This design was run with modified .lib files in place of the original ASAP7 PDK's. Gate delays, capacitances and power were changed (see the excerpt below), so these are not the results of the original ASAP7. The PDK's .lef, .gds and wire RC files are unchanged.

File: config.mk
export PLATFORM = asap7
export DESIGN_NAME = rect_draw_scanner_flat
export DESIGN_NICKNAME = d
export VERILOG_FILES = /design/src/rtl/draw_pkg.sv /design/src/rtl/rect_draw_scanner_if.sv /design/src/rtl/rect_draw_scanner_counter.sv /design/src/rtl/rect_draw_scanner.sv /design/src/flat_wrapper.sv
export SDC_FILE = /design/constraint.sdc
export NUM_CORES = 1
export LEC_CHECK = 0
export BUFFER_PORTS_ARGS = -buffer_cell BUFx2_ASAP7_75t_R
export CORE_MARGIN = 1
export CORE_UTILIZATION = 55
export CORNER = TC
export DETAILED_ROUTE_END_ITERATION = 10
export PLACE_DENSITY = 0.8
export SLEW_MARGIN = 20
export SYNTH_ARGS = -nofsm -noshare
export SYNTH_HDL_FRONTEND = slang
export SYNTH_HIERARCHICAL = 1
export SYNTH_MINIMUM_KEEP_SIZE = 0
export SYNTH_SLANG_ARGS = --single-unit
export TC_NLDM_LIB_FILES = /design/modified/asap7sc7p5t_AO_RVT_TT_nldm_211120.lib /design/modified/asap7sc7p5t_INVBUF_RVT_TT_nldm_220122.lib /design/modified/asap7sc7p5t_OA_RVT_TT_nldm_211120.lib /design/modified/asap7sc7p5t_SIMPLE_RVT_TT_nldm_211120.lib /design/modified/asap7sc7p5t_SEQ_RVT_TT_nldm_220123.lib
File: constraint.sdc
# times in ps, capacitances in fF
create_clock -name clock -period 495 [get_ports clock]
set_input_delay 24.75 -clock clock [delete_from_list [all_inputs] [get_ports clock]]
set_output_delay 24.75 -clock clock [all_outputs]
set_load 2 [all_outputs]
File: src/rtl/draw_pkg.sv
// Shared constants for the rectangle draw scanner: mode codes and FSM states.
package draw_pkg;

  localparam logic [1:0] MODE_FILL    = 2'd0;
  localparam logic [1:0] MODE_OUTLINE = 2'd1;
  localparam logic [1:0] MODE_ERASE   = 2'd2;

  localparam logic [1:0] S_IDLE = 2'd0;
  localparam logic [1:0] S_DRAW = 2'd1;
  localparam logic [1:0] S_DONE = 2'd2;

endpackage

File: src/rtl/rect_draw_scanner_if.sv
// Request/pixel bus between the board FSM, the scanner and the VGA adapter.
// master = requester side (also supplies the adapter's ready), slave = scanner.
interface rect_draw_if #(
  parameter int XW = 9,
  parameter int YW = 8,
  parameter int DW = 5,
  parameter int CW = 3
);
  logic          start;
  logic [1:0]    mode;
  logic [XW-1:0] x_origin;
  logic [YW-1:0] y_origin;
  logic [DW-1:0] rect_w;
  logic [DW-1:0] rect_h;
  logic [CW-1:0] colour_in;
  logic          ready;
  logic [XW-1:0] x_out;
  logic [YW-1:0] y_out;
  logic [CW-1:0] colour_out;
  logic          plot;
  logic          busy;
  logic          done;

  modport master (
    output start, mode, x_origin, y_origin, rect_w, rect_h, colour_in, ready,
    input  x_out, y_out, colour_out, plot, busy, done
  );

  modport slave (
    input  start, mode, x_origin, y_origin, rect_w, rect_h, colour_in, ready,
    output x_out, y_out, colour_out, plot, busy, done
  );
endinterface

File: src/rtl/rect_draw_scanner_counter.sv
// Raster col/row counter with runtime limits. load clears to (0,0);
// last flags the final pixel (col_max,row_max).
module rect_scan_counter #(
  parameter int DW = 5
) (
  input  logic          clock,
  input  logic          reset,
  input  logic          load,
  input  logic          en,
  input  logic [DW-1:0] col_max,
  input  logic [DW-1:0] row_max,
  output logic [DW-1:0] col,
  output logic [DW-1:0] row,
  output logic          last
);
  logic col_end;

  assign col_end = (col == col_max);
  assign last    = col_end && (row == row_max);

  // Step one pixel in raster order; wrap to (0,0) after the last pixel.
  always_ff @(posedge clock or posedge reset) begin
    if (reset) begin
      col <= '0;
      row <= '0;
    end else if (load) begin
      col <= '0;
      row <= '0;
    end else if (en) begin
      if (col_end) begin
        col <= '0;
        row <= last ? '0 : row + 1'b1;
      end else begin
        col <= col + 1'b1;
      end
    end
  end
endmodule

File: src/rtl/rect_draw_scanner.sv
// Walks a runtime-sized rectangle and emits one pixel per accepted cycle.
// Fill, outline and erase modes; start/busy/done handshake; ready backpressure.
module rect_draw_scanner
  import draw_pkg::*;
#(
  parameter int             XW        = 9,
  parameter int             YW        = 8,
  parameter int             DW        = 5,
  parameter int             CW        = 3,
  parameter logic [CW-1:0]  BG_COLOUR = '0
) (
  input  logic  clock,
  input  logic  reset,
  rect_draw_if.slave bus
);
  logic [1:0]    state;
  logic [1:0]    mode_r;
  logic [XW-1:0] x_org;
  logic [YW-1:0] y_org;
  logic [DW-1:0] w_r, h_r;
  logic [CW-1:0] colour_r;
  logic [DW-1:0] col, row, col_max, row_max;
  logic          last, accept, drawable, advance, empty_req;

  assign col_max   = w_r - 1'b1;
  assign row_max   = h_r - 1'b1;
  assign accept    = (state == S_IDLE) && bus.start;
  assign empty_req = (bus.rect_w == '0) || (bus.rect_h == '0);

  // Outline mode only plots the border ring; interior pixels are skipped
  // in one cycle each without waiting on the adapter.
  assign drawable = (mode_r != MODE_OUTLINE) || (col == '0) || (col == col_max) ||
                    (row == '0) || (row == row_max);
  assign advance  = (state == S_DRAW) && (!drawable || bus.ready);

  rect_scan_counter #(.DW(DW)) u_cnt (
    .clock   (clock),
    .reset   (reset),
    .load    (accept),
    .en      (advance),
    .col_max (col_max),
    .row_max (row_max),
    .col     (col),
    .row     (row),
    .last    (last)
  );

  // Control FSM: IDLE -> DRAW -> DONE -> IDLE; zero-sized requests skip DRAW.
  always_ff @(posedge clock or posedge reset) begin
    if (reset) begin
      state <= S_IDLE;
    end else begin
      case (state)
        S_IDLE:  if (bus.start) state <= empty_req ? S_DONE : S_DRAW;
        S_DRAW:  if (advance && last) state <= S_DONE;
        S_DONE:  state <= S_IDLE;
        default: state <= S_IDLE;
      endcase
    end
  end

  // Request latches, captured only when a start is accepted.
  always_ff @(posedge clock or posedge reset) begin
    if (reset) begin
      mode_r   <= MODE_FILL;
      x_org    <= '0;
      y_org    <= '0;
      w_r      <= '0;
      h_r      <= '0;
      colour_r <= '0;
    end else if (accept) begin
      mode_r   <= bus.mode;
      x_org    <= bus.x_origin;
      y_org    <= bus.y_origin;
      w_r      <= bus.rect_w;
      h_r      <= bus.rect_h;
      colour_r <= bus.colour_in;
    end
  end

  // Coordinates wrap at the screen-register width; no clipping.
  assign bus.x_out      = x_org + XW'(col);
  assign bus.y_out      = y_org + YW'(row);
  assign bus.colour_out = (mode_r == MODE_ERASE) ? BG_COLOUR : colour_r;
  assign bus.plot       = (state == S_DRAW) && drawable;
  assign bus.busy       = (state == S_DRAW) || (state == S_DONE);
  assign bus.done       = (state == S_DONE);
endmodule

File: src/flat_wrapper.sv
// flat-port wrapper written by rule: the top's interface ports become plain ports
module rect_draw_scanner_flat import draw_pkg::*;
#(
  parameter int             XW        = 9,
  parameter int             YW        = 8,
  parameter int             DW        = 5,
  parameter int             CW        = 3,
  parameter logic [CW-1:0]  BG_COLOUR = '0
)
  (clock, reset, bus_start, bus_mode, bus_x_origin, bus_y_origin, bus_rect_w, bus_rect_h, bus_colour_in, bus_ready, bus_x_out, bus_y_out, bus_colour_out, bus_plot, bus_busy, bus_done);
  rect_draw_if #(.XW(XW), .YW(YW), .DW(DW), .CW(CW)) bus_i ();
  input  logic clock;
  input  logic reset;
  input wire logic [$bits(bus_i.start)-1:0] bus_start;
  input wire logic [$bits(bus_i.mode)-1:0] bus_mode;
  input wire logic [$bits(bus_i.x_origin)-1:0] bus_x_origin;
  input wire logic [$bits(bus_i.y_origin)-1:0] bus_y_origin;
  input wire logic [$bits(bus_i.rect_w)-1:0] bus_rect_w;
  input wire logic [$bits(bus_i.rect_h)-1:0] bus_rect_h;
  input wire logic [$bits(bus_i.colour_in)-1:0] bus_colour_in;
  input wire logic [$bits(bus_i.ready)-1:0] bus_ready;
  output wire logic [$bits(bus_i.x_out)-1:0] bus_x_out;
  output wire logic [$bits(bus_i.y_out)-1:0] bus_y_out;
  output wire logic [$bits(bus_i.colour_out)-1:0] bus_colour_out;
  output wire logic [$bits(bus_i.plot)-1:0] bus_plot;
  output wire logic [$bits(bus_i.busy)-1:0] bus_busy;
  output wire logic [$bits(bus_i.done)-1:0] bus_done;
  assign bus_i.start = bus_start;
  assign bus_i.mode = bus_mode;
  assign bus_i.x_origin = bus_x_origin;
  assign bus_i.y_origin = bus_y_origin;
  assign bus_i.rect_w = bus_rect_w;
  assign bus_i.rect_h = bus_rect_h;
  assign bus_i.colour_in = bus_colour_in;
  assign bus_i.ready = bus_ready;
  assign bus_x_out = bus_i.x_out;
  assign bus_y_out = bus_i.y_out;
  assign bus_colour_out = bus_i.colour_out;
  assign bus_plot = bus_i.plot;
  assign bus_busy = bus_i.busy;
  assign bus_done = bus_i.done;
  rect_draw_scanner #(.XW(XW), .YW(YW), .DW(DW), .CW(CW), .BG_COLOUR(BG_COLOUR)) u_core (.clock(clock), .reset(reset), .bus(bus_i));
endmodule
File: asap7_excerpts/config.mk
# Excerpt of asap7/config.mk
# The design's config.mk overrides what is set with ?=.
export DONT_USE_CELLS          = *x1p*_ASAP7* *xp*_ASAP7*
export DONT_USE_CELLS          += SDF* ICG*
export IO_PLACER_H             ?= M4
export IO_PLACER_V             ?= M5
export MIN_ROUTING_LAYER       ?= M2
export MIN_CLK_ROUTING_LAYER   ?= M4
export MAX_ROUTING_LAYER       ?= M7
File: asap7_excerpts/tech.lef
# Excerpt of asap7/lef/asap7_tech_1x_201209.lef
LAYER M1
  TYPE ROUTING ;
  DIRECTION VERTICAL ;
  PITCH 0.036 ;
  WIDTH 0.018 ;
END M1
LAYER M2
  TYPE ROUTING ;
  DIRECTION HORIZONTAL ;
  WIDTH 0.018 ;
  PITCH 0.045 0.036 ;
END M2
LAYER M3
  TYPE ROUTING ;
  DIRECTION VERTICAL ;
  PITCH 0.036 ;
  WIDTH 0.018 ;
END M3
LAYER M4
  TYPE ROUTING ;
  DIRECTION HORIZONTAL ;
  PITCH 0.048 ;
  WIDTH 0.024 ;
END M4
LAYER M5
  TYPE ROUTING ;
  DIRECTION VERTICAL ;
  PITCH 0.048 ;
  WIDTH 0.024 ;
END M5
LAYER M6
  TYPE ROUTING ;
  DIRECTION HORIZONTAL ;
  PITCH 0.064 ;
  WIDTH 0.032 ;
END M6
LAYER M7
  TYPE ROUTING ;
  DIRECTION VERTICAL ;
  PITCH 0.064 ;
  WIDTH 0.032 ;
  TYPE ROUTING ;
  DIRECTION VERTICAL ;
END M7
# Excerpt of asap7/lef/asap7sc7p5t_28_R_1x_220121a.lef
SITE asap7sc7p5t
  CLASS CORE ;
  SIZE 0.054 BY 0.270 ;
END asap7sc7p5t
File: asap7_excerpts/setRC.tcl
# Excerpt of asap7/setRC.tcl
# Resistance in kohm and capacitance in fF, per um of wire. Final timing uses extracted values instead.
set_layer_rc -layer M2 -resistance 4.62311E-02 -capacitance 1.84542E-01
set_layer_rc -layer M3 -resistance 3.63251E-02 -capacitance 1.53955E-01
set_layer_rc -layer M4 -resistance 2.03083E-02 -capacitance 1.89434E-01
set_layer_rc -layer M5 -resistance 1.93005E-02 -capacitance 1.71593E-01
set_layer_rc -layer M6 -resistance 1.18619E-02 -capacitance 1.76146E-01
set_layer_rc -layer M7 -resistance 1.25311E-02 -capacitance 1.47030E-01
set_wire_rc -signal -resistance 3.23151E-02 -capacitance 1.73323E-01
set_wire_rc -clock -resistance 5.13971E-02 -capacitance 1.44549E-01
File: asap7_excerpts/modified/cells.lib
/* Modified .lib (not the original ASAP7 values) */
/* An excerpt, not the whole library; the values are the modified ones that the flow read. It holds,
   for a selection of cell families, the type with the most instances after synthesis (run 1). It
   also covers part of the worst setup path after layout (run 1). Some of that path's arcs have
   their delay table, with only the index points near the path's slews and loads. Where several
   tables fit an arc's edges, the slowest sets its delay; tables that set no delay on this path are
   left out. Further tables are examples, with their first few index points only. All files have the
   units and conditions of the first. Everything else is left out. */
/* /design/modified/asap7sc7p5t_AO_RVT_TT_nldm_211120.lib (modified) */
library (asap7sc7p5t_AO_RVT_TT_nldm_211120) {
  delay_model : table_lookup;
  capacitive_load_unit (1,ff);
  leakage_power_unit : "1pW";
  time_unit : "1ps";
  voltage_unit : "1V";
  nom_voltage : 0.7;
  lu_table_template (delay_template_7x7_x1) {
    variable_1 : input_net_transition;
    variable_2 : total_output_net_capacitance;
  }
  cell (AO21x1_ASAP7_75t_R) {
    area : 0.08748;
    leakage_power () {
      value : 67.9465;
    }
    pin (Y) {
      direction : output;
      function : "(A1 * A2) + (B)";
      timing () {
        related_pin : "A1";
        timing_sense : positive_unate;
        timing_type : combinational;
        cell_rise (delay_template_7x7_x1) {
          index_1 ("5, 10");
          index_2 ("0.72, 1.44, 2.88");
          values ( \
            "13.4628, 16.1052, 20.9067", \
            "14.3574, 16.9985, 21.7956" \
          );
        }
      }
    }
    pin (A1) {
      direction : input;
      capacitance : 0.472621;
      rise_capacitance : 0.472621;
      fall_capacitance : 0.465357;
    }
    pin (A2) {
      direction : input;
      capacitance : 0.484517;
      rise_capacitance : 0.484517;
      fall_capacitance : 0.484168;
    }
    pin (B) {
      direction : input;
      capacitance : 0.485126;
      rise_capacitance : 0.479833;
      fall_capacitance : 0.485126;
    }
  }
}
/* /design/modified/asap7sc7p5t_INVBUF_RVT_TT_nldm_220122.lib (modified) */
library (asap7sc7p5t_INVBUF_RVT_TT_nldm_211120) {
  lu_table_template (delay_template_7x7_x1) {
    variable_1 : input_net_transition;
    variable_2 : total_output_net_capacitance;
  }
  cell (BUFx2_ASAP7_75t_R) {
    area : 0.0729;
    leakage_power () {
      value : 69.5773;
    }
    pin (Y) {
      direction : output;
      function : "A";
      timing () {
        related_pin : "A";
        timing_sense : positive_unate;
        timing_type : combinational;
        cell_fall (delay_template_7x7_x1) {
          index_1 ("5, 10");
          index_2 ("1.44, 2.88, 5.76");
          values ( \
            "12.5589, 14.632, 18.2107", \
            "13.7049, 15.7928, 19.3719" \
          );
        }
      }
    }
    pin (A) {
      direction : input;
      capacitance : 0.55565;
      rise_capacitance : 0.55565;
      fall_capacitance : 0.555599;
    }
  }
  cell (INVx1_ASAP7_75t_R) {
    area : 0.04374;
    leakage_power () {
      value : 31.7185;
    }
    pin (Y) {
      direction : output;
      function : "!A";
      timing () {
        related_pin : "A";
        timing_sense : negative_unate;
        timing_type : combinational;
        cell_rise (delay_template_7x7_x1) {
          index_1 ("5, 10, 20, 40");
          index_2 ("1.44, 2.88, 5.76, 11.52");
          values ( \
            "9.54601, 15.1082, 26.1663, 48.2004", \
            "11.2674, 16.7935, 27.8759, 49.8983", \
            "14.8105, 20.5297, 31.4838, 53.3905", \
            "20.0776, 27.389, 38.763, 60.6376" \
          );
        }
      }
    }
    pin (A) {
      direction : input;
      capacitance : 0.539337;
      rise_capacitance : 0.539337;
      fall_capacitance : 0.539093;
    }
  }
}
/* /design/modified/asap7sc7p5t_OA_RVT_TT_nldm_211120.lib (modified) */
library (asap7sc7p5t_OA_RVT_TT_nldm_211120) {
  lu_table_template (delay_template_7x7_x1) {
    variable_1 : input_net_transition;
    variable_2 : total_output_net_capacitance;
  }
  power_lut_template (power_template_7x7_x1) {
    variable_1 : input_transition_time;
    variable_2 : total_output_net_capacitance;
  }
  cell (OA21x2_ASAP7_75t_R) {
    area : 0.10206;
    leakage_power () {
      value : 92.4674;
    }
    pin (Y) {
      direction : output;
      function : "(A1 * B) + (A2 * B)";
      timing () {
        related_pin : "A1";
        timing_sense : positive_unate;
        timing_type : combinational;
        cell_rise (delay_template_7x7_x1) {
          index_1 ("5, 10, 20");
          index_2 ("1.44, 2.88, 5.76");
          values ( \
            "11.5692, 13.592, 17.1029", \
            "12.4034, 14.4248, 17.9313", \
            "14.219, 16.2098, 19.7225" \
          );
        }
      }
      internal_power () {
        related_pin : "B";
        when : "(!A1 * A2)";
        rise_power (power_template_7x7_x1) {
          index_1 ("5, 10, 20");
          index_2 ("1.44, 2.88");
          values ( \
            "0.183646, 0.192521", \
            "0.179731, 0.188338", \
            "0.175307, 0.179291" \
          );
        }
      }
    }
    pin (A1) {
      direction : input;
      capacitance : 0.576871;
      rise_capacitance : 0.569031;
      fall_capacitance : 0.576871;
    }
    pin (A2) {
      direction : input;
      capacitance : 0.608287;
      rise_capacitance : 0.607281;
      fall_capacitance : 0.608287;
    }
    pin (B) {
      direction : input;
      capacitance : 0.59556;
      rise_capacitance : 0.59556;
      fall_capacitance : 0.587715;
    }
  }
}
/* /design/modified/asap7sc7p5t_SIMPLE_RVT_TT_nldm_211120.lib (modified) */
library (asap7sc7p5t_SIMPLE_RVT_TT_nldm_211120) {
  lu_table_template (delay_template_7x7_x1) {
    variable_1 : input_net_transition;
    variable_2 : total_output_net_capacitance;
  }
  power_lut_template (power_template_7x7_x1) {
    variable_1 : input_transition_time;
    variable_2 : total_output_net_capacitance;
  }
  cell (AND2x2_ASAP7_75t_R) {
    area : 0.08748;
    leakage_power () {
      value : 110.842;
    }
    pin (Y) {
      direction : output;
      function : "(A * B)";
      timing () {
        related_pin : "B";
        timing_sense : positive_unate;
        timing_type : combinational;
        cell_rise (delay_template_7x7_x1) {
          index_1 ("20, 40");
          index_2 ("1.44, 2.88");
          values ( \
            "24.0901, 27.6689", \
            "29.1856, 32.8519" \
          );
        }
      }
    }
    pin (A) {
      direction : input;
      capacitance : 0.478493;
      rise_capacitance : 0.478493;
      fall_capacitance : 0.465402;
    }
    pin (B) {
      direction : input;
      capacitance : 0.521059;
      rise_capacitance : 0.520765;
      fall_capacitance : 0.521059;
    }
  }
  cell (FAx1_ASAP7_75t_R) {
    area : 0.20412;
    leakage_power () {
      value : 190.97;
    }
    pin (CON) {
      direction : output;
      function : "(!A * !B) + (!A * !CI) + (!B * !CI)";
      timing () {
        related_pin : "CI";
        timing_sense : negative_unate;
        timing_type : combinational;
        when : "(A * !B)";
        cell_fall (delay_template_7x7_x1) {
          index_1 ("10, 20");
          index_2 ("0.72, 1.44, 2.88");
          values ( \
            "10.0998, 12.8434, 18.217", \
            "12.0866, 14.8474, 20.2817" \
          );
        }
      }
    }
    pin (SN) {
      direction : output;
      function : "(A * B * !CI) + (A * !B * CI) + (!A * B * CI) + (!A * !B * !CI)";
    }
    pin (A) {
      direction : input;
      capacitance : 1.93658;
      rise_capacitance : 1.93269;
      fall_capacitance : 1.93658;
    }
    pin (B) {
      direction : input;
      capacitance : 2.11651;
      rise_capacitance : 2.11561;
      fall_capacitance : 2.11651;
    }
    pin (CI) {
      direction : input;
      capacitance : 1.58413;
      rise_capacitance : 1.58184;
      fall_capacitance : 1.58413;
    }
  }
  cell (NAND2x1_ASAP7_75t_R) {
    area : 0.08748;
    leakage_power () {
      value : 48.3548;
    }
    pin (Y) {
      direction : output;
      function : "(!A) + (!B)";
      timing () {
        related_pin : "A";
        timing_sense : negative_unate;
        timing_type : combinational;
        cell_rise (delay_template_7x7_x1) {
          index_1 ("5, 10, 20");
          index_2 ("0.72, 1.44");
          values ( \
            "6.12249, 7.87137", \
            "7.13457, 8.94086", \
            "9.29291, 11.0652" \
          );
        }
      }
    }
    pin (A) {
      direction : input;
      capacitance : 0.683226;
      rise_capacitance : 0.683226;
      fall_capacitance : 0.65824;
    }
    pin (B) {
      direction : input;
      capacitance : 0.683328;
      rise_capacitance : 0.682302;
      fall_capacitance : 0.683328;
    }
  }
  cell (NOR2x1_ASAP7_75t_R) {
    area : 0.08748;
    leakage_power () {
      value : 58.2646;
    }
    pin (Y) {
      direction : output;
      function : "(!A * !B)";
      timing () {
        related_pin : "B";
        timing_sense : negative_unate;
        timing_type : combinational;
        cell_rise (delay_template_7x7_x1) {
          index_1 ("10, 20, 40, 80");
          index_2 ("0.72, 1.44, 2.88");
          values ( \
            "7.96503, 10.4381, 15.0654", \
            "10.0679, 12.9767, 17.7309", \
            "12.854, 16.7394, 22.8457", \
            "16.3182, 21.6136, 29.7667" \
          );
        }
      }
    }
    pin (A) {
      direction : input;
      capacitance : 0.730993;
      rise_capacitance : 0.703532;
      fall_capacitance : 0.730993;
    }
    pin (B) {
      direction : input;
      capacitance : 0.742541;
      rise_capacitance : 0.742541;
      fall_capacitance : 0.740738;
    }
  }
  cell (OR2x2_ASAP7_75t_R) {
    area : 0.08748;
    leakage_power () {
      value : 115.643;
    }
    pin (Y) {
      direction : output;
      function : "(A) + (B)";
    }
    pin (A) {
      direction : input;
      capacitance : 0.354702;
      rise_capacitance : 0.346821;
      fall_capacitance : 0.354702;
    }
    pin (B) {
      direction : input;
      capacitance : 0.364535;
      rise_capacitance : 0.364535;
      fall_capacitance : 0.363691;
    }
  }
  cell (OR3x1_ASAP7_75t_R) {
    area : 0.08748;
    pin (Y) {
      direction : output;
      function : "(A) + (B) + (C)";
      timing () {
        related_pin : "B";
        timing_sense : positive_unate;
        timing_type : combinational;
        cell_fall (delay_template_7x7_x1) {
          index_1 ("10, 20, 40");
          index_2 ("1.44, 2.88");
          values ( \
            "30.2268, 35.8084", \
            "32.48, 38.0583", \
            "36.7326, 42.3567" \
          );
        }
      }
    }
    pin (A) {
      direction : input;
      capacitance : 0.414056;
      rise_capacitance : 0.414056;
      fall_capacitance : 0.412588;
    }
    pin (B) {
      direction : input;
      capacitance : 0.387143;
      rise_capacitance : 0.37922;
      fall_capacitance : 0.387143;
    }
    pin (C) {
      direction : input;
      capacitance : 0.387344;
      rise_capacitance : 0.378681;
      fall_capacitance : 0.387344;
    }
  }
  cell (TIEHIx1_ASAP7_75t_R) {
    area : 0.04374;
    leakage_power () {
      value : 0.569941;
    }
    pin (H) {
      direction : output;
      function : "1";
    }
  }
  cell (XNOR2x2_ASAP7_75t_R) {
    area : 0.16038;
    leakage_power () {
      value : 222.345;
    }
    pin (Y) {
      direction : output;
      function : "(A * B) + (!A * !B)";
      timing () {
        related_pin : "B";
        timing_sense : negative_unate;
        timing_type : combinational;
        when : "!A";
        cell_fall (delay_template_7x7_x1) {
          index_1 ("10, 20");
          index_2 ("1.44, 2.88");
          values ( \
            "25.2853, 27.8559", \
            "27.1491, 29.7369" \
          );
        }
      }
      internal_power () {
        related_pin : "B";
        when : "!A";
        rise_power (power_template_7x7_x1) {
          index_1 ("5, 10, 20");
          index_2 ("1.44, 2.88");
          values ( \
            "0.626804, 0.636837", \
            "0.621737, 0.631354", \
            "0.614275, 0.623891" \
          );
        }
      }
    }
    pin (A) {
      direction : input;
      capacitance : 0.87539;
      rise_capacitance : 0.871554;
      fall_capacitance : 0.87539;
    }
    pin (B) {
      direction : input;
      capacitance : 0.846313;
      rise_capacitance : 0.846313;
      fall_capacitance : 0.752193;
    }
  }
}
/* /design/modified/asap7sc7p5t_SEQ_RVT_TT_nldm_220123.lib (modified) */
library (asap7sc7p5t_SEQ_RVT_TT_nldm_220123) {
  lu_table_template (delay_template_7x7) {
    variable_1 : input_net_transition;
    variable_2 : total_output_net_capacitance;
  }
  power_lut_template (passive_power_template_7x1) {
    variable_1 : input_transition_time;
  }
  cell (DFFASRHQNx1_ASAP7_75t_R) {
    area : 0.37908;
    leakage_power () {
      value : 193.332;
    }
    pin (QN) {
      direction : output;
      function : "IQN";
      timing () {
        related_pin : "CLK";
        timing_sense : non_unate;
        timing_type : rising_edge;
        cell_fall (delay_template_7x7) {
          index_1 ("20, 40, 80");
          index_2 ("2.88, 5.76, 11.52, 23.04");
          values ( \
            "39.0453, 46.2984, 57.9739, 78.9118", \
            "42.1059, 49.3611, 61.0448, 81.9666", \
            "46.5451, 53.8023, 65.488, 86.4151" \
          );
        }
      }
    }
    pin (CLK) {
      direction : input;
      capacitance : 0.342545;
      rise_capacitance : 0.342545;
      fall_capacitance : 0.341211;
      internal_power () {
        when : "(!D * !RESETN * !SETN * !QN)";
        rise_power (passive_power_template_7x1) {
          index_1 ("5, 10");
          values ( \
            "0.245653, 0.242979" \
          );
        }
      }
    }
    pin (D) {
      direction : input;
      capacitance : 0.415642;
      rise_capacitance : 0.415642;
      fall_capacitance : 0.413479;
    }
    pin (RESETN) {
      direction : input;
      capacitance : 0.547445;
      rise_capacitance : 0.547445;
      fall_capacitance : 0.54562;
    }
    pin (SETN) {
      direction : input;
      capacitance : 0.798793;
      rise_capacitance : 0.797158;
      fall_capacitance : 0.798793;
    }
    ff (IQN,IQNN) {
      clear : "!SETN";
      clocked_on : "CLK";
      next_state : "!D";
      preset : "!RESETN";
    }
  }
}
# results with the modified .lib
== Use of the excerpt's cells after synthesis (run 1) ==
{| class="wikitable"
|+ Cells by type
! cell !! number !! area (um2)
|-
| INVx1 || 47 || 2.056
|-
| DFFASRHQNx1 || 44 || 16.680
|-
| OA21x2 || 36 || 3.674
|-
| NAND2x1 || 31 || 2.712
|-
| XNOR2x2 || 23 || 3.689
|-
| OR2x2 || 14 || 1.225
|-
| AND2x2 || 10 || 0.875
|-
| NOR2x1 || 9 || 0.787
|-
| OR3x1 || 9 || 0.787
|-
| FAx1 || 8 || 1.633
|-
| BUFx2 || 7 || 0.510
|-
| AO21x1 || 5 || 0.437
|-
| TIEHIx1 || 2 || 0.087
|-
| other types (25) || 77 || 9.900
|-
| all cells || 322 || 45.052
|}

== Slew, load and delay along the final worst setup path (run 1) ==
With extracted wires. A load is pins plus wire; the timer also models wire resistance, so a delay can differ from the table's value at that load.

* Path kind: register to output
* Launch clock arrival: 35.3 ps

{| class="wikitable"
|+ Arcs
! cell !! timing arc !! transitions !! input wire delay (ps) !! input transition (ps) !! fanout !! load capacitance (fF) !! cell delay (ps) !! arrival at the output (ps)
|-
| DFFASRHQNx1 || CLK -> QN || rise -> fall || 0.0 || 23.7 || 9 || 7.03 || 49.0 || 84.3
|-
| INVx1 || A -> Y || fall -> rise || 1.0 || 36.7 || 5 || 3.25 || 27.6 || 112.9
|-
| AND2x2 || B -> Y || rise -> rise || 0.3 || 35.3 || 1 || 1.67 || 28.5 || 141.7
|-
| FAx1 || CI -> CON || rise -> fall || 0.1 || 13.4 || 1 || 0.58 || 10.3 || 152.1
|-
| INVx1 || A -> Y || fall -> rise || 0.0 || 18.3 || 1 || 1.63 || 14.9 || 167.0
|-
| FAx1 || CI -> CON || rise -> fall || 0.1 || 18.4 || 1 || 0.59 || 11.3 || 178.4
|-
| INVx1 || A -> Y || fall -> rise || 0.0 || 16.8 || 1 || 1.82 || 15.1 || 193.5
|-
| FAx1 || CI -> CON || rise -> fall || 0.1 || 19.7 || 1 || 0.67 || 11.8 || 205.5
|-
| INVx1 || A -> Y || fall -> rise || 0.0 || 20.0 || 1 || 1.76 || 16.0 || 221.6
|-
| FAx1 || CI -> CON || rise -> fall || 0.1 || 19.8 || 3 || 2.67 || 19.3 || 241.0
|-
| OR3x1 || B -> Y || fall -> fall || 0.4 || 32.9 || 3 || 2.19 || 38.1 || 279.5
|-
| NOR2x1 || B -> Y || fall -> rise || 0.1 || 21.2 || 1 || 0.96 || 11.2 || 290.8
|-
| XNOR2x2 || B -> Y || rise -> fall || 0.1 || 13.1 || 1 || 0.89 || 24.9 || 315.8
|-
| BUFx2 || A -> Y || fall -> fall || 0.1 || 7.1 || 1 || 2.29 || 14.1 || 330.0
|}

* Arrival: 330.3 ps
* Data required time: 470.2 ps
* Slack: 140.0 ps

# results with the modified .lib
==> results of run 1 <==
[registers in the layout, indices dropped and copies added (netlist names)]
register / flops
u_core/y_org: 8
u_core/colour_r: 3
u_core/u_cnt/col: 5
u_core/mode_r: 2
u_core/state: 2
u_core/h_r: 5
u_core/w_r: 5
u_core/u_cnt/row: 5
u_core/x_org: 9
[critical path: stages (launching register included)]
cell,delay (ps)
DFFASRHQNx1,49
INVx1,28
AND2x2,29
FAx1,10
INVx1,15
FAx1,11
INVx1,15
FAx1,12
INVx1,16
FAx1,19
OR3x1,38
NOR2x1,11
XNOR2x2,25
BUFx2,14
[area by class of cell]
cell class / count / area (um2)
clock inverter: 1 / 0.0875
timing repair buffer: 68 / 5.13
tap: 66 / 1.92
sequential: 44 / 16.7
multi-input combinational: 216 / 25.1
inverter: 47 / 2.06
fill: 419 / 26.7
clock buffer: 7 / 0.685
tie: 44 / 1.92
[stage by stage]
stage | cell area (um2) | util (%)
CTS | 52.9 | 65.8
global placement | 52.1 | 64.9
global route | 53.6 | 66.7
floorplan | 46.9 | -
finish | 53.6 | 66.7
detailed placement | 52.1 | 64.9
[power by group through the flow]
stage               Sequential (mW)  Combinational, mW  Clock, mW
global route                  0.218              0.632     0.0656
detailed placement            0.216              0.604          0
floorplan                     0.206              0.500          0
global placement              0.215              0.600          0
CTS                           0.213              0.607     0.0629
finish                        0.213              0.607     0.0617
[how the worst max path moves through the flow]
| stage | start | endpoint | slack, ps | cells after the start |
|---|---|---|---|---|
| 6_report | u_core/u_cnt/col[0] | bus_x_out[8] | 140 | 13 |
| 3_5_place_dp | u_core/w_r[0] | u_core/state[1] | 177 | 9 |
| 4_1_cts | u_core/u_cnt/col[0] | bus_x_out[8] | 140 | 13 |
| 5_1_grt | u_core/u_cnt/col[0] | bus_x_out[8] | 125 | 13 |
| 3_3_place_gp | u_core/w_r[0] | u_core/state[1] | 180 | 9 |
| 2_1_floorplan | u_core/w_r[0] | u_core/state[1] | 193 | 10 |
[kinds of logic (layout without fill, tap and decap cells)]
group	after synthesis	count (layout)	synth area share, %
other	2	44	0.194
DFF	44	44	37.0
adders and majority gates	8	8	3.62
xor gates and xnor gates	39	39	14.0
AOI/OAI and AO/OA	60	60	14.6
buffers and inverters	60	123	6.99
and+or+nand+nor	109	109	23.6
[metal layers]
layer / wire, um / part of all wire, %
M5: 24 / 3.0
M3: 405 / 50
M7: 0 / 0
M4: 93 / 11
M2: 287 / 35
M6: 0 / 0
[cell usage in the layout, fill, tap and decap left out, types with 2 or more instances in the layout]
cell         Yosys  layout
INVx1           47      47
AND5x1           2       2
NAND3x1          3       3
OAI21x1          4       4
OR4x1            3       3
BUFx2            7      69
FAx1             8       8
OR2x2           14      14
XNOR2x1          3       3
NOR3x1           2       2
OA211x2          4       4
OR5x1            6       6
AO221x1          4       4
NAND2x1         31      31
AND4x1           5       5
XOR2x2          13      13
TIEHIx1          2      44
AND2x2          10      10
XNOR2x2         23      23
AND3x4           2       2
BUFx3            5       2
OR4x2            2       2
DFFASRHQNx1     44      44
AO21x1           5       5
NOR2x1           9       9
OA21x2          36      36
OR3x1            9       9
AO32x1           2       2
AND3x1           8       8
BUFx6f           1       2
[what timing repair did]
action / CTS / global route
setup buffers: 0 / 0
endpoints found under the hold margin: 0 / 6
gates resized for setup: 0 / 0
hold buffers: 0 / 6
==> qor.txt, run 1 <==
TritonCTS clock tree - done
Routed length per instance - 1.65 um
Setup WS post-layout - 140 ps
GR peak layer - M2
Final Slew Violations - 0
Seq pwr share - 24.2%
Synth top cells by count - INVx1, DFFASRHQNx1, OA21x2, NAND2x1, XNOR2x2
Switching Power - 0.310 mW
Worst slew pin tran - 111 ps
Gpl congestion - 0.572
Net Sw Frac - 35.2%
Die area - 122 um2
Pleak - 28.7 nW
GRT M4 Usage - 3.94%
Slew headroom - 65.3%
Vias in the first global route - 2980
Final Cycle Share - 71.7%
Worst vdd ir - 0.00399 V
Vias per inst - 6.36
I/O Buffers - 58
Fmax - 2820 MHz
Area leader, netlist - DFFASRHQNx1
P per Cell Area - 16400 nW/um2
Routed wire length - 811 um
Final nets - 470
Row cnt - 33
Final Hold Viols - 0
Max_cap viols - 0
Combinational share of power - 68.8%
Num ports - 59
Cells on worst reg2reg path - 9
Iteration-0 DRC Markers - 50
Vias - 3136
RR Endpoint - u_core/state[1]
Status - finished clean
Die Width - 11.1 um
Largest cells by area after synthesis - DFFASRHQNx1, XNOR2x2, OA21x2
Yosys reg bits - 44
Crit path launch type - register
Die height - 11.1 um
Root Driver - BUFx2
M2 Track Usage GR - 17.8%
Clock skew - 3.64 ps
Worst Hold Launch - bus_colour_in[0]
DRC viols - 0
Clock Path Buffers - 2
Ant. Diodes - 0
Placeable Area - 80.4 um2
RSZ-0062 raised after global routing - false
Detailed placer's ending HPWL - 618 um
Crit end category - primary output
M3 Use GR - 17.2%
Dpl ws - 177 ps
Total power draw - 0.882 mW
Destination of the worst hold path - u_core/colour_r[0]
Final setup fails - 0
First-pass GRT wire length - 1.34 mm
Total grt overflow - 0
Critical Path Fanout Max - 9
Drt first pass iters - 4
Clock-pin slew on the worst setup and hold paths - 24 ps
Synth top area share - 37.0%
Clk pwr share - 7.0%
Sequential area share after synthesis - 37.0%
Worst-Skew Late Latency - 35 ps
Hold crit path type - primary input to register
Clock sink total - 44
Final Non-Filler Cells - 493
R2R Setup Slk - 172 ps
Setup_tns - 0 ps
Crit Path Category - register to primary output
Htree depth - 2
Final hold slack - 1.81 ps
Total global-route track usage - 8.42%
Cell count after placement - 477
FF-to-FF Start - u_core/w_r[0]
Share of layout cells above drive strength 1 - 43.3%
Count leader, synth - INVx1
FFs w/ async S/R, synth - 100%
Synthesized area - 45.1 um2
Hold Path Depth - 2
Worst endpoint required time - 470 ps
Post-DRT Antenna Nets - 0
Starting Density - 56.1%
Yosys warnings - 34
Layout area overhead - 19.0%
Largest net degree at the start of global routing - 55
Avg Cell Area, Syn - 0.140 um2
Mapped Cells - 322
Yosys cell types - 38
Final Critical Period - 355 ps
Crit path DAT - 330 ps
Int Pwr - 0.571 mW
Total CTS buffers - 5
Most used DFF post-synth - DFFASRHQNx1
No activity file was read; power rests on OpenSTA's default activity.
==> run 2, diff against run 1 <==
clock period = 330 ps   (was 495 ps; I/O delays follow)
# results with the modified .lib
==> run 2 against run 1 <==
Compared with the run above: sequential power grew 45%; clock skew shrank 0.60 ps; register-to-register slack lost 150 ps; sequential share of layout area shrank 0.95 points; hold slack gained 2.3 ps; sequential cell count is the same.
==> qor.txt, run 2 (synthesized netlist as in run 1, its figures left out) <==
Status - finished clean
Detailed placer's ending HPWL - 660 um
First-pass GRT wire length - 1.44 mm
Largest regs - u_core/x_org (9), u_core/y_org (8)
Max reg flops - 9
Worst vdd ir - 0.00540 V
Routed length per instance - 1.71 um
Vias per inst - 6.33
Reg area - 16.7 um2
Commonest cells after routing, fill and taps aside - BUFx2, DFFASRHQNx1, TIEHIx1
Crit path launch type - register
Placeable Area - 80.4 um2
Worst slew pin tran - 108 ps
Clock sink total - 44
Final Hold Viols - 0
Hold Path Depth - 3
Fillcell total - 398
Htree depth - 2
Vias - 3266
RR Endpoint - u_core/u_cnt/col[4]
Final Cycle Share - 96.3%
Area occupied by multi-input gates - 25.1 um2
Total CTS buffers - 5
Clock Path Buffers - 2
R2R Setup Slk - 23 ps
Worst-Skew Late Latency - 35 ps
Crit end category - primary output
Max_cap viols - 0
Vias in the first global route - 3136
Root Driver - BUFx2
Clock skew - 3.04 ps
Layout Utilization - 68.8%
Worst Hold Launch - bus_colour_in[0]
Destination of the worst hold path - u_core/colour_r[0]
Fmax - 3150 MHz
Row cnt - 33
Crit path DAT - 301 ps
Layout area overhead - 22.8%
Slew headroom - 66.2%
Final setup fails - 0
Placed inst area - 52.6 um2
Die height - 11.1 um
FF-to-FF Start - u_core/u_cnt/row[4]
Worst endpoint required time - 314 ps
Share of layout cells above drive strength 1 - 47.1%
Hold crit path type - primary input to register
Ant. Diodes - 0
Final Non-Filler Cells - 516
Final nets - 493
Die Width - 11.1 um
Pleak - 29.8 nW
Starting Density - 56.1%
Routed wire length - 880 um
Gpl congestion - 0.554
Total power draw - 1.34 mW
Clock-pin slew on the worst setup and hold paths - 25 ps
Final Critical Period - 318 ps
TritonCTS clock tree - done
Total global-route track usage - 9.04%
Commonest non-fill, non-tap cell in the layout - BUFx2
P per Cell Area - 24200 nW/um2
DRC viols - 0
Drt first pass iters - 4
Die area - 122 um2
Cells on worst reg2reg path - 11
Post-DRT Antenna Nets - 0
Critical Path Fanout Max - 5
Cell count after placement - 482
I/O Buffers - 58
Largest net degree at the start of global routing - 54
RSZ-0062 raised after global routing - true
Final Slew Violations - 0
Crit Path Category - register to primary output
Total grt overflow - 0
Top reg by flops - u_core/x_org
Iteration-0 DRC Markers - 41
Final hold slack - 4.07 ps
Post-layout instance area - 55.3 um2
Num ports - 59
run 2: final cells by class:
cell class	count	area share, %
tap	66	3.48
tie	44	3.48
multi-input combinational	216	45.4
clock inverter	2	0.264
clock buffer	6	0.870
sequential	44	30.2
timing repair buffer	91	12.5
inverter	47	3.82
run 2: what timing repair did:
item,in CTS,in global routing
hold buffers,20,2
setup buffers,0,2
endpoints found under the hold margin,20,2
setup endpoints to repair,2,5
gates resized for setup,1,3
run 2: worst max-delay path, cell delays in order, from the launching register on:
cell and delay, ps:
DFFASRHQNx1 37, INVx2 15, AND2x2 25, FAx1 10
INVx1 14, FAx1 11, INVx1 15, FAx1 11
INVx1 15, FAx1 20, OR3x1 40, NOR2x1 11
XNOR2x2 25, BUFx2 14
run 2: where the power goes:
group / leakage [nW] / switching, mW / internal [mW]
registers: 5.45 / 0.0711 / 0.238
clock network: 0.347 / 0.0458 / 0.0339
logic: 24.0 / 0.360 / 0.592
total: 29.8 / 0.477 / 0.864
run 2: how the worst max path moves through the flow:
stage | start | to
2_1_floorplan | u_core/w_r[0] | u_core/state[1]
3_3_place_gp | u_core/w_r[2] | u_core/state[1]
3_5_place_dp | u_core/u_cnt/row[1] | u_core/u_cnt/col[4]
4_1_cts | u_core/u_cnt/col[0] | bus_x_out[8]
5_1_grt | u_core/u_cnt/col[0] | bus_x_out[8]
6_report | u_core/u_cnt/col[0] | bus_x_out[8]
run 2: per-stage QoR:
stage / worst slack [ps] / setup TNS [ps]
global route: -1.90 / -1.90
CTS: 1.09 / 0
detailed placement: 26.4 / 0
global placement: 32.3 / 0
finish: 12.2 / 0
floorplan: 28.1 / 0
run 2: routing by layer:
layer	wire length, um	track usage (%)	vias to the layer above
M7	0	0	-
M6	0	0	0
M5	29	2.42	0
M4	94	3.25	33
M3	448	18.8	209
M2	307	19.6	1781
M1	-	-	1243
==> run 3, diff against run 2 <==
ABC_AREA = 1   (was default)
# results with the modified .lib
==> run 3 against run 2 <==
Compared with the run above: sequential cell count did not move; via count rose by 2.4%; die area rose by 9.9%; sequential power rose by 6.5%; routed wire length fell by 4.9%; final cell count rose by 13%; worst setup slack improved by 16 ps; largest cell class unchanged; final area rose by 10%.
==> qor.txt, run 3 <==
Crit path launch type - register
Slowest Stage Delay on Critical Path - 43 ps
TritonCTS clock tree - done
Synth top cells by count - INVx1, NOR2x1, DFFASRHQNx1, NAND2x1, AO21x1
CP bufs+invs - 6
Row cnt - 35
Fmax - 3310 MHz
Num ports - 59
Worst endpoint required time - 314 ps
Largest cells by area after synthesis - DFFASRHQNx1, NOR2x1, NAND2x1
Top delay family on crit path - buffers and inverters
M4 wire length - 65 um
Setup_tns - 0 ps
Layout area overhead - 20.9%
Ant. Diodes - 0
Pleak - 24.4 nW
Post-layout instance area - 61.1 um2
Die area - 134 um2
Wire length on M3 - 420 um
Iteration-0 DRC Markers - 88
Die height - 11.6 um
Vias per inst - 5.75
Final setup fails - 0
P per Cell Area - 22700 nW/um2
Synth top area share - 33.0%
R2R Setup Slk - 75 ps
Most used DFF post-synth - DFFASRHQNx1
I/O Buffers - 58
Gpl congestion - 0.544
Mapped Cells - 377
Final Cycle Share - 91.4%
Yosys cell types - 34
Avg Cell Area, Syn - 0.134 um2
Hold crit path type - primary input to asynchronous set/reset pin
Crit path DAT - 285 ps
FF-to-FF Start - u_core/u_cnt/col[4]
Vias - 3345
Critical Path Fanout Max - 6
Final nets - 555
RSZ-0062 raised after global routing - false
Routed wire length - 837 um
Max reg flops - 9
Worst vdd ir - 0.00732 V
CP Cell Sequence - INVx4, INVx1, NOR2x1, FAx1, INVx1, FAx1, INVx1, FAx1, INVx1, FAx1, NOR2x1, NAND2x1, NOR2x1, XNOR2x2, BUFx2
Commonest cells after routing, fill and taps aside - BUFx2, INVx1, NOR2x1
Fillcell total - 482
Clock sink total - 44
Crit end category - primary output
Clock skew - 3.46 ps
Top reg by flops - u_core/x_org
Area occupied by multi-input gates - 29.6 um2
Worst-Skew Late Latency - 35 ps
Drt first pass iters - 3
Total grt overflow - 0
Final Slew Violations - 0
Htree depth - 2
Worst path slowest cell - DFFASRHQNx1
Sequential area share after synthesis - 33.0%
Total CTS buffers - 5
Routed length on M2 - 324 um
Max_cap viols - 0
Total global-route track usage - 8.00%
Final Critical Period - 302 ps
Starting Density - 55.9%
Routed length per instance - 1.44 um
Cells on worst reg2reg path - 12
CP startpoint - u_core/u_cnt/col[0]
Reg area - 16.7 um2
Placed inst area - 57.9 um2
Critical path endpoint - bus_x_out[8]
Largest net degree at the start of global routing - 70
Synthesized area - 50.5 um2
Die Width - 11.6 um
Placeable Area - 90.3 um2
Yosys warnings - 34
PostCTS Resize Cnt - 0
Clock-pin slew on the worst setup and hold paths - 26 ps
Share of layout cells above drive strength 1 - 32.8%
Final Hold Viols - 0
FFs w/ async S/R, synth - 100%
Root Driver - BUFx2
RR Endpoint - u_core/u_cnt/col[2]
Commonest non-fill, non-tap cell in the layout - BUFx2
DRC viols - 0
Post-DRT Antenna Nets - 0
Status - finished clean
Clock Path Buffers - 2
Detailed placer's ending HPWL - 646 um
Vias in the first global route - 3255
Yosys reg bits - 44
Crit Path Category - register to primary output
Worst slew pin tran - 183 ps
Crit path depth - 15
Area leader, netlist - DFFASRHQNx1
Largest regs - u_core/x_org (9), u_core/y_org (8)
Slew headroom - 42.9%
First-pass GRT wire length - 1.44 mm
Setup Fix Bufs, Post-CTS - 0
run 3: changes by cell type in the layout (fill, tap and decap cells not counted), sizes merged, moves of 19 or more:
cell   previous run  this run
OAI21             4        26
NOR2              9        64
XNOR2            26         7
AO21              6        33
OA21             36         4
NAND2            31        61
INV              49        69
run 3: worst reg2reg max path: stages, from the launching register on:
cell         delay [ps]
DFFASRHQNx1          45
INVx1                31
INVx1                26
AND3x1               29
NOR2x1               12
OAI21x1               6
OAI21x1               8
AND2x4               19
INVx1                 8
NAND2x1               7
NAND2x2              24
INVx4                20
NOR2x2               10
run 3: worst min-delay path by stage:
| stage | startpoint | end | slack [ps] |
|---|---|---|---|
| after CTS | bus_start | u_core/state[1] | 4 |
| final | reset | u_core/w_r[0] | 4 |
| after global routing | reset | u_core/state[1] | 4 |
| after floorplan | reset | u_core/u_cnt/col[0] | 23 |
| after global placement | bus_colour_in[1] | u_core/colour_r[1] | 36 |
| after detailed placement | bus_x_origin[7] | u_core/x_org[7] | 36 |
run 3: repair_timing:
action | CTS | global route
setup endpoints to repair | 0 | 0
endpoints found under the hold margin | 32 | 3
hold buffers | 32 | 1
run 3: logic make-up after synthesis:
group / count (synthesis) / share of synthesized area (%)
adder cells (fa/ha/maj): 8 / 3.23
XOR/XNOR: 24 / 7.85
AND/OR/NAND/NOR: 152 / 32.7
AO/OA/AOI/OAI: 72 / 14.8
flip-flops: 44 / 33.0
other: 2 / 0.173
buffers and inverters: 75 / 8.31
run 3: power by group:
group,total (mW),internal (mW),switching [mW],leakage [nW]
Sequential,0.329,0.236,0.0939,4.94
Combinational,0.985,0.523,0.462,19.2
Clock,0.0725,0.0262,0.0463,0.301
run 3: routing by layer:
layer | share of wire, % | global-route usage (%) | up-vias
M5 | 3.3 | 2.00 | 0
M2 | 39 | 18.0 | 1828
M7 | 0 | 0 | -
M3 | 50 | 16.3 | 136
M4 | 7.8 | 2.82 | 30
M6 | 0 | 0 | 0
M1 | - | - | 1351
run 3: area by class of cell:
type / instances / share of cell area, %
flip-flops and latches: 44 / 27.3
well taps: 70 / 3.34
inverters: 66 / 5.44
repair buffers: 94 / 11.5
clock buffers: 5 / 0.596
tie cells: 44 / 3.15
clock inverters: 3 / 0.334
multi-input cells: 256 / 48.4
run 3: metrics by stage:
stage               setup WS [ps]  instances  power (mW)  utilization, %  hold WS [ps]
detailed placement           67.7        539        1.31            64.1          35.8
finish                       28.3        582        1.39            67.7          3.86
CTS                          25.9        579        1.39            67.3          4.24
global route                 10.0        582        1.45            67.7          3.69
floorplan                    91.4        419        1.16               -          22.5
global placement             70.5        539        1.30            64.1          35.7
